===== config.mk =====
export PLATFORM = asap7
export DESIGN_NAME = l15_req_arbiter
export DESIGN_NICKNAME = d
export VERILOG_FILES = /design/src/rtl/l15_req_arbiter.sv
export SDC_FILE = /design/constraint.sdc
export NUM_CORES = 1
export LEC_CHECK = 0
export BUFFER_PORTS_ARGS = -buffer_cell BUFx4_ASAP7_75t_R
export CORE_MARGIN = 1
export CORE_UTILIZATION = 38
export CORNER = TC
export CTS_BUF_LIST = BUFx16f_ASAP7_75t_R
export DETAILED_ROUTE_END_ITERATION = 7
export PLACE_DENSITY = 0.64
export REMOVE_ABC_BUFFERS = 1
export SYNTH_ARGS = -nofsm -noshare
export SYNTH_HDL_FRONTEND = slang
export SYNTH_SLANG_ARGS = --single-unit

===== constraint.sdc =====
# times in ps, capacitances in fF
create_clock -name clk_i -period 670 [get_ports clk_i]
set_input_delay 33.5 -clock clk_i [delete_from_list [all_inputs] [get_ports clk_i]]
set_output_delay 33.5 -clock clk_i [all_outputs]
set_load 2 [all_outputs]

===== src/rtl/l15_req_arbiter.sv =====
// Round-robin merge of the four L1.5 channel-1 request streams onto the single L2 request
// channel. Each core has a one-entry holding slot, and the output is a registered,
// back-pressurable message stage.
`ifndef MSG_WIDTH
`define MSG_WIDTH 8
`endif
`ifndef DATA_WIDTH
`define DATA_WIDTH 64
`endif
`ifndef TAG_WIDTH
`define TAG_WIDTH 8
`endif
`ifndef OWNER_BITS
`define OWNER_BITS 6
`endif
`ifndef MSG_TYPE_EMPTY
`define MSG_TYPE_EMPTY 8'd0
`endif

module l15_req_arbiter #(
    parameter int MSG_W  = `MSG_WIDTH,
    parameter int DATA_W = `DATA_WIDTH,
    parameter int TAG_W  = `TAG_WIDTH,
    parameter int SRC_W  = `OWNER_BITS
) (
    input  logic                  clk_i,
    input  logic                  rst_ni,
    input  logic [3:0]            req_valid_i,
    output logic [3:0]            req_ready_o,
    input  logic [4*MSG_W-1:0]    req_type_i,
    input  logic [4*DATA_W-1:0]   req_data_i,
    input  logic [4*TAG_W-1:0]    req_tag_i,
    output logic                  msg1_valid_o,
    input  logic                  msg1_ready_i,
    output logic [MSG_W-1:0]      msg1_type_o,
    output logic [DATA_W-1:0]     msg1_data_o,
    output logic [TAG_W-1:0]      msg1_tag_o,
    output logic [SRC_W-1:0]      msg1_source_o,
    output logic [3:0]            pending_o
);

    localparam logic [MSG_W-1:0] EMPTY_TYPE = MSG_W'(`MSG_TYPE_EMPTY);

    logic [3:0]        slot_full;
    logic [MSG_W-1:0]  slot_type [4];
    logic [DATA_W-1:0] slot_data [4];
    logic [TAG_W-1:0]  slot_tag  [4];

    logic [1:0]        ptr_q, ptr_d;
    logic              msg1_valid_q, msg1_valid_d;
    logic [MSG_W-1:0]  msg1_type_q, msg1_type_d;
    logic [DATA_W-1:0] msg1_data_q, msg1_data_d;
    logic [TAG_W-1:0]  msg1_tag_q, msg1_tag_d;
    logic [SRC_W-1:0]  msg1_source_q, msg1_source_d;

    logic       out_free;
    logic       grant;
    logic       win_found;
    logic [1:0] win_idx;

    assign out_free = !msg1_valid_q || msg1_ready_i;
    assign grant    = out_free && win_found;

    // Scanning from ptr+3 down to ptr leaves the first full slot (in rotation order) as winner.
    always_comb begin
        logic [1:0] idx;
        idx       = '0;
        win_found = 1'b0;
        win_idx   = ptr_q;
        for (int k = 3; k >= 0; k--) begin
            idx = ptr_q + 2'(k);
            if (slot_full[idx]) begin
                win_found = 1'b1;
                win_idx   = idx;
            end
        end
    end

    genvar gi;
    generate
        for (gi = 0; gi < 4; gi++) begin : g_slot
            logic              full_q, full_d;
            logic [MSG_W-1:0]  type_q, type_d;
            logic [DATA_W-1:0] data_q, data_d;
            logic [TAG_W-1:0]  tag_q, tag_d;
            logic              load;
            logic              clear;

            // A slot never loads and drains in the same cycle: ready is the registered ~full.
            assign load  = req_valid_i[gi] && !full_q
                           && (req_type_i[gi*MSG_W +: MSG_W] != EMPTY_TYPE);
            assign clear = grant && (win_idx == 2'(gi));

            always_comb begin
                full_d = full_q;
                type_d = type_q;
                data_d = data_q;
                tag_d  = tag_q;
                if (load) begin
                    full_d = 1'b1;
                    type_d = req_type_i[gi*MSG_W +: MSG_W];
                    data_d = req_data_i[gi*DATA_W +: DATA_W];
                    tag_d  = req_tag_i[gi*TAG_W +: TAG_W];
                end else if (clear) begin
                    full_d = 1'b0;
                end
            end

            always_ff @(posedge clk_i or negedge rst_ni) begin
                if (!rst_ni) begin
                    full_q <= 1'b0;
                    type_q <= EMPTY_TYPE;
                    data_q <= '0;
                    tag_q  <= '0;
                end else begin
                    full_q <= full_d;
                    type_q <= type_d;
                    data_q <= data_d;
                    tag_q  <= tag_d;
                end
            end

            assign slot_full[gi] = full_q;
            assign slot_type[gi] = type_q;
            assign slot_data[gi] = data_q;
            assign slot_tag[gi]  = tag_q;
        end
    endgenerate

    always_comb begin
        ptr_d         = ptr_q;
        msg1_valid_d  = msg1_valid_q;
        msg1_type_d   = msg1_type_q;
        msg1_data_d   = msg1_data_q;
        msg1_tag_d    = msg1_tag_q;
        msg1_source_d = msg1_source_q;
        if (out_free) begin
            if (win_found) begin
                msg1_valid_d  = 1'b1;
                msg1_type_d   = slot_type[win_idx];
                msg1_data_d   = slot_data[win_idx];
                msg1_tag_d    = slot_tag[win_idx];
                msg1_source_d = SRC_W'(win_idx);
                ptr_d         = win_idx + 2'd1;
            end else begin
                msg1_valid_d  = 1'b0;
                msg1_type_d   = EMPTY_TYPE;
            end
        end
    end

    always_ff @(posedge clk_i or negedge rst_ni) begin
        if (!rst_ni) begin
            ptr_q         <= 2'd0;
            msg1_valid_q  <= 1'b0;
            msg1_type_q   <= EMPTY_TYPE;
            msg1_data_q   <= '0;
            msg1_tag_q    <= '0;
            msg1_source_q <= '0;
        end else begin
            ptr_q         <= ptr_d;
            msg1_valid_q  <= msg1_valid_d;
            msg1_type_q   <= msg1_type_d;
            msg1_data_q   <= msg1_data_d;
            msg1_tag_q    <= msg1_tag_d;
            msg1_source_q <= msg1_source_d;
        end
    end

    assign req_ready_o   = ~slot_full;
    assign pending_o     = slot_full;
    assign msg1_valid_o  = msg1_valid_q;
    assign msg1_type_o   = msg1_type_q;
    assign msg1_data_o   = msg1_data_q;
    assign msg1_tag_o    = msg1_tag_q;
    assign msg1_source_o = msg1_source_q;

endmodule


==> results of run 1 <==
## metal layers
layer | global-route usage [%] | share of wire, % | up-vias
M1 | - | - | 8726
M2 | 27.0 | 37 | 13200
M3 | 21.8 | 47 | 1806
M4 | 2.70 | 12 | 259
M5 | 2.34 | 3.9 | 4
M6 | 0 | 0 | 2
M7 | 0 | 0 | -
## worst min path at each step
stage                                 to  slack, ps  cells after the start
floorplan            g_slot[0].data_q[0]         12                      0
global placement    g_slot[3].data_q[16]         49                      1
detailed placement  g_slot[1].data_q[10]         53                      1
CTS                   g_slot[2].tag_q[4]        -18                      2
global route        g_slot[2].data_q[42]        0.1                      3
finish              g_slot[2].data_q[19]          4                      3
## synth_stat cells
library cell	n	share of area, %
INVx3	1	0.025
AO21x1	342	10
OA211x2	16	0.64
OA31x2	1	0.076
BUFx3	1	0.030
OR3x1	66	2.0
DFFASRHQNx1	409	54
OR2x2	3	0.091
OA21x2	4	0.14
AO32x1	56	2.3
OR4x1	5	0.18
AND3x1	12	0.36
INVx1	213	3.2
AOI22x1	1	0.050
BUFx2	154	3.9
INVx2	2	0.040
NAND2x2	2	0.10
AO22x2	1	0.050
TIEHIx1	1	0.015
AO221x1	17	0.86
INVx4	1	0.030
NAND3x1	1	0.055
AND3x2	1	0.035
BUFx6f	7	0.35
AOI221x1	17	1.2
AO222x2	8	0.48
AND4x1	1	0.035
NOR2x1	322	9.7
AOI21x1	26	1.0
OAI21x1	124	5.0
TIELOx1	1	0.015
BUFx4f	3	0.12
OA22x2	72	3.6
NAND2x1	2	0.060
OR5x1	4	0.16
AND2x2	7	0.21
## per-stage QoR
step                setup slack, ps  hold slack (ps)  TNS, ps  utilization, %
finish                          147             4.10        0            53.9
global route                    133            0.104        0            53.9
detailed placement              157             53.0        0            46.5
floorplan                      -127             12.3   -33637               -
global placement                163             49.0        0            46.5
CTS                             155            -18.0        0            53.3
## worst min-delay path, cell delays in order
cell and delay [ps]:
BUFx2 16, BUFx4 25, AO21x1 20
## final cells by class
class	count	area (um2)	area share, %
Clock buffer	25	8.02	1.98
Clock inverter	17	1.15	0.285
Inverter	217	9.59	2.37
Multi-Input combinational cell	1111	112	27.8
Sequential cell	409	155	38.3
Tap cell	253	7.38	1.82
Tie cell	413	18.1	4.47
Timing Repair Buffer	1084	93.0	23.0
## sequential cells by signal, indices dropped and copies added, names as in the netlist
name / cells
g_slot.data_q: 256
g_slot.type_q: 32
g_slot.full_q: 4
msg1_tag_o: 8
msg1_valid_o: 1
msg1_source_o: 2
msg1_data_o: 64
msg1_type_o: 8
ptr_q: 2
g_slot.tag_q: 32
## power groups by stage
stage,registers (uW),logic (uW),clock network [uW]
2_1_floorplan,1500,1700,0
3_3_place_gp,1530,2090,0
3_5_place_dp,1540,2110,0
4_1_cts,1520,2170,535
5_1_grt,1540,2290,555
6_report,1520,2190,529
## kinds of logic (layout without fill, tap and decap cells)
group	Yosys count	in the layout	share of synthesized area [%]
other cells	2	413	0.0302
buf+inv	382	1343	7.69
compound gates	685	685	25.7
simple gates	426	426	13.0
flops	409	409	53.5
==> impl_summary.log, run 1 <==
[metrics] outcome: finished with violations
[metrics] violated checks: max-slew violations
[metrics] most frequent cells in the layout: 634 x BUFx2, 416 x BUFx4, 409 x DFFASRHQNx1, 409 x TIEHIx1, 341 x AO21x1
[metrics] clock latency on the worst-skew pair: 80 ps
[metrics] CP Depth: 6
[metrics] dpl cell area: 349 um2
[metrics] number of buffers created by CTS: 25
[metrics] Layout fillers: 3626
[metrics] arrival time of data at the critical path endpoint: 580 ps
[metrics] worst slew margin relative to its limit: -13.0%
[metrics] Switching Fraction: 38.9%
[metrics] per-cell routed wire length: 2.31 um
[metrics] post-placement cell count: 2852
[metrics] Power Internal: 2590 uW
[metrics] die extent in x: 29.6 um
[metrics] Final GP Congestion: 0.569
[metrics] slew at the pin with the worst max-slew slack: 362 ps
[metrics] synthesized flop and latch total: 409
[metrics] crit path launch type: register
[metrics] cells traversed along the worst timing path: NAND3x1 -> OA31x2 -> AO22x2 -> AND3x2 -> AO32x1 -> OA22x2
[metrics] Slowest-stage cell, CP: AND3x2
[metrics] Post-route DRC: 0
[metrics] total power density per cell area: 10500 nW/um2
[metrics] WP buf/inv: 0
[metrics] number of post-CTS setup repair buffers: 0
[metrics] FF-to-FF End: msg1_data_o[55]
[metrics] Worst Clk Skew: 8.33 ps
[metrics] total global routing track utilization: 10.9%
[metrics] number of buffers inserted by hold repair at cts: 580
[metrics] Final Non-Filler Cells: 3529
[metrics] master cell of the clock root buffer: BUFx16f
[metrics] worst-case vdd ir drop: 6.18 mV
[metrics] r2r worst-path depth: 6
[metrics] synthesized area: 290 um2
[metrics] total clock sinks: 409
[metrics] number of top-level pins: 422
[metrics] type of the worst setup path: reg -> reg
[metrics] critical hold path startpoint: req_data_i[147]
[metrics] count of H-tree levels built during CTS: 1
[metrics] share of final-layout standard cells stronger than drive strength 1: 37.9%
[metrics] combinational power share: 51.6%
[metrics] total via count in the routed design: 24000
[metrics] Tmin final: 523 ps
[metrics] worst setup path endpoint: msg1_data_o[55]
[metrics] overall power consumption: 4240 uW
[metrics] required time reported for the critical path endpoint: 727 ps
[metrics] effective utilization at floorplan: 38.6%
[metrics] M3 wire len: 3850 um
[metrics] clock transition at the register clock pins on the worst setup and hold paths after CTS: 16 ps
[metrics] via count normalized by instance count: 6.80
[metrics] Detailed Route Iter0 Violations: 621
[metrics] number of global-route vias before repair: 22200
[metrics] Yosys warning total: 1
[metrics] Final setup violation count: 0
[metrics] floorplan row count: 101
[metrics] antenna diode count: 0
[metrics] most common library cell in the layout ignoring fill and taps: BUFx2
[metrics] post-route design area: 405 um2
[metrics] delay contributed by the slowest stage of the critical path: 133 ps
[metrics] maximum root-to-sink buffer count: 3
[metrics] startpoint of the worst register-to-register path: ptr_q[1]
[metrics] maximum fanout count along the critical path: 58
[metrics] RSZ-0062 raised after global routing: false
[metrics] port buffer count: 417
[metrics] upper clock frequency limit: 1910 MHz
[metrics] gate family responsible for the most delay along the worst path: compound AO/OA/AOI/OAI gates
[metrics] total net switching power: 1650 uW
[metrics] number of violations of the max-capacitance limit: 0
[metrics] type of the worst min-delay path: in -> reg
[metrics] Die Y-Extent: 29.6 um
[metrics] number of nets with antenna violations after routing: 0
[metrics] overflow left after global routing: 0
[metrics] part of the Yosys area used for sequential elements: 53.5%
[metrics] Core Area: 751 um2
[metrics] fin crit share: 78.0%
[metrics] Yosys cell types: 36
[metrics] first-pass GRT wire length: 12300 um
[metrics] net count reported at finish: 3588
[metrics] CTS tree: done
[metrics] Die Outline Area: 877 um2
[metrics] DRT Wirelength: 8140 um
[metrics] number of instances in the synthesized netlist: 1904
[metrics] Reg power frac: 35.9%
[metrics] register-to-register setup slack: 147 ps
[metrics] estimated wirelength of the detail-placed design: 5280 um
[metrics] final number of hold-violating endpoints: 0
[metrics] iteration count of the initial detailed-routing pass: 4
[metrics] clock network power share: 12.5%
[metrics] endpoint class of the critical path: register
[metrics] pin count of the biggest net entering global routing: 162
[metrics] count of pins over their slew limit: 47
[metrics] growth of design area from synthesis to finish: 39.7%
[metrics] detailed-routed wire length on M4: 981 um
[metrics] length of routed wiring on M2: 2980 um
[metrics] worst setup path start: ptr_q[1]
[metrics] P_leak: 0.267 uW
[metrics] mean instance size in the synthesized netlist: 0.152 um2
Power figures use the tool's default switching activity.
==> run 2, diff against run 1 <==
PLACE_DENSITY = 0.66   (was 0.64)
clock period = 449 ps   (was 670 ps; I/O delays follow)
==> run 2 against run 1 <==
Compared with the run above:
- the flow finishes with violations (max-slew violations, negative setup slack)
- flip-flop and latch count stayed put
- clock power grew 48%
- register-to-register slack got worse by 150 ps
- core utilization grew 1.6 points
- non-clock buffer count rose by 159
- final area is 3.0% higher
- worst setup slack got worse by 150 ps
- clock skew increased by 1.3 ps
==> impl_summary.log, run 2 (synthesis results as in run 1) <==
[metrics] outcome: finished with violations (unchanged)
[metrics] violated checks: max-slew violations, negative setup slack (was max-slew violations)
[metrics] register-to-register setup slack: -1 ps (was 147 ps)
[metrics] net count reported at finish: 3746 (was 3588)
[metrics] length of routed wiring on M2: 2880 um (was 2980 um)
[metrics] Die Y-Extent: 29.6 um (unchanged)
[metrics] total net switching power: 2530 uW (was 1650 uW)
[metrics] Tmin final: 450 ps (was 523 ps)
[metrics] estimated wirelength of the detail-placed design: 5610 um (was 5280 um)
[metrics] endpoint class of the critical path: register (unchanged)
[metrics] Post-Route Hold Slack: 4.87 ps (was 4.10 ps)
[metrics] gate family responsible for the most delay along the worst path: compound AO/OA/AOI/OAI gates (unchanged)
[metrics] total via count in the routed design: 25300 (was 24000)
[metrics] number of top-level pins: 422 (unchanged)
[metrics] port buffer count: 417 (unchanged)
[metrics] growth of design area from synthesis to finish: 43.8% (was 39.7%)
[metrics] type of the worst setup path: reg -> reg (unchanged)
[metrics] maximum fanout count along the critical path: 85 (was 58)
[metrics] Worst Clk Skew: 9.65 ps (was 8.33 ps)
[metrics] iteration count of the initial detailed-routing pass: 4 (unchanged)
[metrics] combinational power share: 53.2% (was 51.6%)
[metrics] FF-to-FF End: msg1_data_o[5] (was msg1_data_o[55])
[metrics] CP Depth: 7 (was 6)
[metrics] Slowest-stage cell, CP: DFFASRHQNx1 (was AND3x2)
[metrics] maximum root-to-sink buffer count: 3 (unchanged)
[metrics] slew at the pin with the worst max-slew slack: 342 ps (was 362 ps)
[metrics] antenna diode count: 0 (unchanged)
[metrics] clock network power share: 12.0% (was 12.5%)
[metrics] r2r worst-path depth: 7 (was 6)
[metrics] via count normalized by instance count: 6.87 (was 6.80)
[metrics] required time reported for the critical path endpoint: 517 ps (was 727 ps)
[metrics] Core Area: 751 um2 (unchanged)
[metrics] Reg power frac: 34.9% (was 35.9%)
[metrics] most frequent cells in the layout: 760 x BUFx2, 416 x BUFx4, 409 x DFFASRHQNx1, 409 x TIEHIx1, 341 x AO21x1 (was 634 x BUFx2, 416 x BUFx4, 409 x DFFASRHQNx1, 409 x TIEHIx1, 341 x AO21x1)
[metrics] worst slew margin relative to its limit: -6.74% (was -13.0%)
[metrics] master cell of the clock root buffer: BUFx16f (unchanged)
[metrics] RSZ-0062 raised after global routing: false (unchanged)
[metrics] crit path launch type: register (unchanged)
[metrics] Setup TNS: -1.47 ps (was 0 ps)
[metrics] register containing the most flip-flops in the final layout: g_slot.data_q (unchanged)
[metrics] floorplan row count: 101 (unchanged)
[metrics] Switching Fraction: 38.6% (was 38.9%)
[metrics] worst-case vdd ir drop: 10.7 mV (was 6.18 mV)
[metrics] fin crit share: 100% (was 78.0%)
[metrics] critical hold path startpoint: req_data_i[198] (was req_data_i[147])
[metrics] share of final-layout standard cells stronger than drive strength 1: 40.7% (was 37.9%)
[metrics] total power density per cell area: 15700 nW/um2 (was 10500 nW/um2)
[metrics] upper clock frequency limit: 2220 MHz (was 1910 MHz)
[metrics] most common library cell in the layout ignoring fill and taps: BUFx2 (unchanged)
[metrics] Detailed Route Iter0 Violations: 531 (was 621)
[metrics] end of the worst hold path: g_slot[3].data_q[6] (was g_slot[2].data_q[19])
[metrics] clock transition at the register clock pins on the worst setup and hold paths after CTS: 18 ps (was 16 ps)
[metrics] first-pass GRT wire length: 12600 um (was 12300 um)
[metrics] Final GP Congestion: 0.571 (was 0.569)
[metrics] top routing layer used: M6
[metrics] delay contributed by the slowest stage of the critical path: 87 ps (was 133 ps)
[metrics] total clock sinks: 409 (unchanged)
[metrics] least setup slack across all paths after layout: -1.47 ps (was 147 ps)
[metrics] total global routing track utilization: 11.3% (was 10.9%)
[metrics] M3 wire len: 4180 um (was 3850 um)
[metrics] per-cell routed wire length: 2.32 um (was 2.31 um)
[metrics] final number of hold-violating endpoints: 0 (unchanged)
[metrics] Power Internal: 4010 uW (was 2590 uW)
[metrics] Die Outline Area: 877 um2 (unchanged)
[metrics] WP buf/inv: 1 (was 0)
[metrics] CTS tree: done (unchanged)
[metrics] clock latency on the worst-skew pair: 81 ps (was 80 ps)
[metrics] hold path depth: 4 (was 3)
[metrics] number of violations of the max-capacitance limit: 0 (unchanged)
[metrics] pin count of the biggest net entering global routing: 86 (was 162)
[metrics] die extent in x: 29.6 um (unchanged)
[metrics] number of nets with antenna violations after routing: 0 (unchanged)
[metrics] arrival time of data at the critical path endpoint: 519 ps (was 580 ps)
[metrics] type of the worst min-delay path: in -> reg (unchanged)
[metrics] Post-route DRC: 0 (unchanged)
[metrics] Final setup violation count: 1 (was 0)
[metrics] count of pins over their slew limit: 27 (was 47)
[metrics] overflow left after global routing: 0 (unchanged)
[metrics] max reg flops: 256 (unchanged)
[metrics] number of buffers created by CTS: 24 (was 25)
[metrics] cells traversed along the worst timing path: NAND2x2 -> AOI21x1 -> AO221x2 -> BUFx10 -> OR3x1 -> AO32x1 -> OA22x2 (was NAND3x1 -> OA31x2 -> AO22x2 -> AND3x2 -> AO32x1 -> OA22x2)
[metrics] detailed-routed wire length on M4: 1250 um (was 981 um)
[metrics] number of global-route vias before repair: 23000 (was 22200)
[metrics] startpoint of the worst register-to-register path: g_slot[1].full_q (was ptr_q[1])
[metrics] count of H-tree levels built during CTS: 1 (unchanged)
[metrics] effective utilization at floorplan: 38.6% (unchanged)
[metrics] DRT Wirelength: 8570 um (was 8140 um)
[metrics] P_leak: 0.281 uW (was 0.267 uW)
==> run 2: per-stage QoR <==
| step | util, % | total power (uW) | std cells | instance area, um2 | setup slack [ps] |
|---|---|---|---|---|---|
| floorplan | - | 4670 | 2150 | 295 | -348 |
| global placement | 46.8 | 5430 | 2883 | 352 | 53.0 |
| detailed placement | 46.8 | 5470 | 2883 | 352 | 46.3 |
| CTS | 53.8 | 6480 | 3512 | 404 | 43.4 |
| global route | 55.5 | 6760 | 3688 | 417 | 8.66 |
| finish | 55.5 | 6540 | 3688 | 417 | -1.47 |
==> run 2: worst max-delay path by stage <==
| stage | slack [ps] | end | startpoint |
|---|---|---|---|
| after global placement | 53 | msg1_data_o[2] | ptr_q[1] |
| after floorplan | -348 | g_slot[2].full_q | g_slot[3].full_q |
| after detailed placement | 46 | msg1_data_o[55] | ptr_q[1] |
| final | -1 | msg1_data_o[5] | g_slot[1].full_q |
| after CTS | 43 | msg1_tag_o[3] | ptr_q[1] |
| after global routing | 9 | msg1_tag_o[1] | g_slot[1].full_q |
==> run 2: worst min-delay path: cells and delay by family <==
| family | cells | cell delay, ps |
|---|---|---|
| AOI/OAI and AO/OA | 1 | 20 |
| buffers and inverters | 3 | 57 |
==> run 2: cell type report <==
| type | count | area [um2] |
|---|---|---|
| fill | 3374 | 334 |
| sequential | 409 | 155 |
| multi-input combinational | 1111 | 112 |
| timing repair buffer | 1243 | 105 |
| tie | 413 | 18.1 |
| inverter | 217 | 9.59 |
| clock buffer | 25 | 8.02 |
| tap | 253 | 7.38 |
| clock inverter | 17 | 0.991 |
==> run 2: repair_timing <==
item                                    4_1_cts  5_1_grt
setup buffers                                 0        2
hold buffers                                587      174
hold endpoints to repair                    392       89
endpoints found under the setup margin        0        8
==> run 2: power groups by stage <==
stage          Combinational (uW)  Clock, uW  Sequential (uW)
4_1_cts                      3410        788             2280
3_3_place_gp                 3140          0             2290
6_report                     3480        783             2280
3_5_place_dp                 3170          0             2300
2_1_floorplan                2430          0             2240
5_1_grt                      3640        819             2310
==> run 2: per-layer routing <==
layer  up-vias  global-route usage, %
M6           0                      0
M7           -                      0
M1        9043                      -
M2       13800                   26.7
M5           6                   1.97
M3        2221                   23.0
M4         267                   3.82
==> run 3, diff against run 2 <==
--- a/config.mk
+++ b/config.mk
@@ -9,3 +9,3 @@
 export CORE_MARGIN = 1
-export CORE_UTILIZATION = 38
+export CORE_UTILIZATION = 50
 export CORNER = TC
@@ -13,3 +13,3 @@
 export DETAILED_ROUTE_END_ITERATION = 7
-export PLACE_DENSITY = 0.66
+export PLACE_DENSITY = 0.81
 export REMOVE_ABC_BUFFERS = 1
==> constraint.sdc (replaced) <==
# times in ps, capacitances in fF
create_clock -name clk_i -period 449 [get_ports clk_i]
set_input_delay 89.8 -clock clk_i [delete_from_list [all_inputs] [get_ports clk_i]]
set_output_delay 89.8 -clock clk_i [all_outputs]
set_load 2 [all_outputs]
==> run 3 against run 2 <==
Compared with the run above:
- the run now ends clean
- core utilization rose by 7.5 points
- non-clock buffer count fell by 762
- global-route usage rose by 1.4 points
- wire length fell by 15%
- worst setup slack improved by 41 ps
- critical path depth rose by 1
- register-to-register slack improved by 41 ps
- cell count fell by 23%
- final area fell by 14%
- sequential power barely moved
- count of clock-buffer cells in the layout fell by 2
- critical endpoint is now msg1_data_o[63]
==> impl_summary.log, run 3 (synthesis results as in run 1) <==
[metrics] outcome: finished, final reports clean (was finished with violations)
[metrics] Setup TNS: 0 ps (was -1.47 ps)
[metrics] Final GP Congestion: 0.591 (was 0.571)
[metrics] required time reported for the critical path endpoint: 504 ps (was 517 ps)
[metrics] Detailed Route Iter0 Violations: 679 (was 531)
[metrics] worst slew margin relative to its limit: 12.3% (was -6.74%)
[metrics] overflow left after global routing: 0 (unchanged)
[metrics] Tmin final: 409 ps (was 450 ps)
[metrics] post-placement cell count: 2807 (was 2883)
[metrics] maximum root-to-sink buffer count: 3 (unchanged)
[metrics] port buffer count: 417 (unchanged)
[metrics] clock network power share: 12.1% (was 12.0%)
[metrics] Worst Clk Skew: 8.18 ps (was 9.65 ps)
[metrics] M3 wire len: 3460 um (was 4180 um)
[metrics] final number of hold-violating endpoints: 0 (unchanged)
[metrics] Power Internal: 3820 uW (was 4010 uW)
[metrics] clock latency on the worst-skew pair: 77 ps (was 81 ps)
[metrics] number of buffers inserted by hold repair at cts: 0 (was 587)
[metrics] number of post-CTS setup repair buffers: 0 (unchanged)
[metrics] most common library cell in the layout ignoring fill and taps: BUFx4 (was BUFx2)
[metrics] crit path launch type: register (unchanged)
[metrics] count of pins over their slew limit: 0 (was 27)
[metrics] Core Area: 571 um2 (was 751 um2)
[metrics] Die Y-Extent: 26.1 um (was 29.6 um)
[metrics] detailed-routed wire length on M4: 1260 um (was 1250 um)
[metrics] estimated wirelength of the detail-placed design: 5240 um (was 5610 um)
[metrics] combinational power share: 51.5% (was 53.2%)
[metrics] number of buffers created by CTS: 23 (was 24)
[metrics] share of final-layout standard cells stronger than drive strength 1: 24.0% (was 40.7%)
[metrics] floorplan row count: 88 (was 101)
[metrics] length of routed wiring on M2: 2280 um (was 2880 um)
[metrics] Switching Fraction: 39.0% (was 38.6%)
[metrics] arrival time of data at the critical path endpoint: 464 ps (was 519 ps)
[metrics] net count reported at finish: 2983 (was 3746)
[metrics] overall power consumption: 6260 uW (was 6540 uW)
[metrics] FF-to-FF End: msg1_data_o[63] (was msg1_data_o[5])
[metrics] register containing the most flip-flops in the final layout: g_slot.data_q (unchanged)
[metrics] via count normalized by instance count: 7.58 (was 6.87)
[metrics] number of global-route vias before repair: 19800 (was 23000)
[metrics] iteration count of the initial detailed-routing pass: 4 (unchanged)
[metrics] count of H-tree levels built during CTS: 1 (unchanged)
[metrics] DRT Wirelength: 7300 um (was 8570 um)
[metrics] upper clock frequency limit: 2440 MHz (was 2220 MHz)
[metrics] RSZ-0062 raised after global routing: false (unchanged)
[metrics] total global routing track utilization: 12.7% (was 11.3%)
[metrics] pin count of the biggest net entering global routing: 83 (was 86)
[metrics] antenna diode count: 0 (unchanged)
[metrics] Final setup violation count: 0 (was 1)
[metrics] fin crit share: 91.2% (was 100%)
[metrics] effective utilization at floorplan: 50.7% (was 38.6%)
[metrics] growth of design area from synthesis to finish: 24.2% (was 43.8%)
[metrics] most frequent cells in the layout: 416 x BUFx4, 409 x DFFASRHQNx1, 409 x TIEHIx1, 341 x AO21x1, 322 x NOR2x1 (was 760 x BUFx2, 416 x BUFx4, 409 x DFFASRHQNx1, 409 x TIEHIx1, 341 x AO21x1)
[metrics] Die Outline Area: 680 um2 (was 877 um2)
[metrics] Reg power frac: 36.4% (was 34.9%)
[metrics] r2r worst-path depth: 8 (was 7)
[metrics] Final Non-Filler Cells: 2848 (was 3688)
[metrics] top routing layer used: M5 (was M6)
[metrics] dpl cell area: 351 um2 (was 352 um2)
[metrics] total power density per cell area: 17400 nW/um2 (was 15700 nW/um2)
[metrics] type of the worst min-delay path: in -> async (was in -> reg)
[metrics] total clock sinks: 409 (unchanged)
[metrics] P_leak: 0.231 uW (was 0.281 uW)
[metrics] register-to-register setup slack: 40 ps (was -1 ps)
[metrics] master cell of the clock root buffer: BUFx16f (unchanged)
[metrics] CTS tree: done (unchanged)
[metrics] die extent in x: 26.1 um (was 29.6 um)
[metrics] number of top-level pins: 422 (unchanged)
[metrics] max reg flops: 256 (unchanged)
[metrics] clock transition at the register clock pins on the worst setup and hold paths after CTS: 16 ps (was 18 ps)
[metrics] slew at the pin with the worst max-slew slack: 281 ps (was 342 ps)
[metrics] delay contributed by the slowest stage of the critical path: 93 ps (was 87 ps)
[metrics] per-cell routed wire length: 2.56 um (was 2.32 um)
[metrics] total net switching power: 2440 uW (was 2530 uW)
[metrics] Post-route DRC: 0 (unchanged)
[metrics] Slowest-stage cell, CP: DFFASRHQNx1 (unchanged)
[metrics] total via count in the routed design: 21600 (was 25300)
[metrics] number of violations of the max-capacitance limit: 0 (unchanged)
[metrics] final core occ: 63.0% (was 55.5%)
[metrics] worst-case vdd ir drop: 9.11 mV (was 10.7 mV)
[metrics] number of nets with antenna violations after routing: 0 (unchanged)
[metrics] startpoint of the worst register-to-register path: ptr_q[1] (was g_slot[1].full_q)
[metrics] post-route design area: 360 um2 (was 417 um2)
[metrics] maximum fanout count along the critical path: 57 (was 85)
[metrics] cells traversed along the worst timing path: NAND3x1 -> OA31x2 -> BUFx3 -> AOI22x1 -> AO21x2 -> BUFx10 -> OAI21x1 -> OA22x2 (was NAND2x2 -> AOI21x1 -> AO221x2 -> BUFx10 -> OR3x1 -> AO32x1 -> OA22x2)
[metrics] type of the worst setup path: reg -> reg (unchanged)
[metrics] endpoint class of the critical path: register (unchanged)
[metrics] first-pass GRT wire length: 11100 um (was 12600 um)
[metrics] post-cts gate resize count: 0
run 3: layout make-up:
type	instances	area (um2)
Inverter	217	9.59
Sequential cell	409	155
Tap cell	176	5.13
Clock inverter	18	1.37
Fill cell	2704	211
Clock buffer	23	7.38
Timing Repair Buffer	481	51.0
Multi-Input combinational cell	1111	112
Tie cell	413	18.1
run 3: power by group through the flow:
stage	logic, uW	clock network (uW)	registers [uW]
detailed placement	3190	0	2300
global route	3360	791	2310
finish	3220	759	2280
global placement	3150	0	2290
CTS	3200	761	2280
floorplan	2430	0	2240
run 3: worst max-delay path by stage:
stage                startpoint                to  slack, ps  cells past startpoint
3_3_place_gp           ptr_q[1]   msg1_data_o[21]         42                      7
4_1_cts                ptr_q[1]   msg1_data_o[42]         43                      8
2_1_floorplan  g_slot[3].full_q  g_slot[2].full_q       -348                      6
6_report               ptr_q[1]   msg1_data_o[63]         40                      8
5_1_grt                ptr_q[1]   msg1_data_o[42]         29                      8
3_5_place_dp           ptr_q[1]   msg1_data_o[42]         48                      8
run 3: layer usage:
layer	vias to the layer above	GRT usage, %
M1	7517	-
M2	11700	30.3
M3	2078	25.1
M4	292	4.53
M5	0	2.87
M6	0	0
M7	-	0
run 3: worst max-delay path, delay by kind of cell (launching register included):
kind | cells | cell delay, ps
and+or+nand+nor | 1 | 35
AOI/OAI and AO/OA | 5 | 147
buffers and inverters | 2 | 75
DFF | 1 | 93
run 3: metrics by stage:
step                hold WS, ps  worst slack, ps
floorplan                  55.0             -348
global placement           57.2             42.4
detailed placement         57.5             47.9
CTS                        13.2             43.3
global route               9.78             29.1
finish                     8.66             39.7
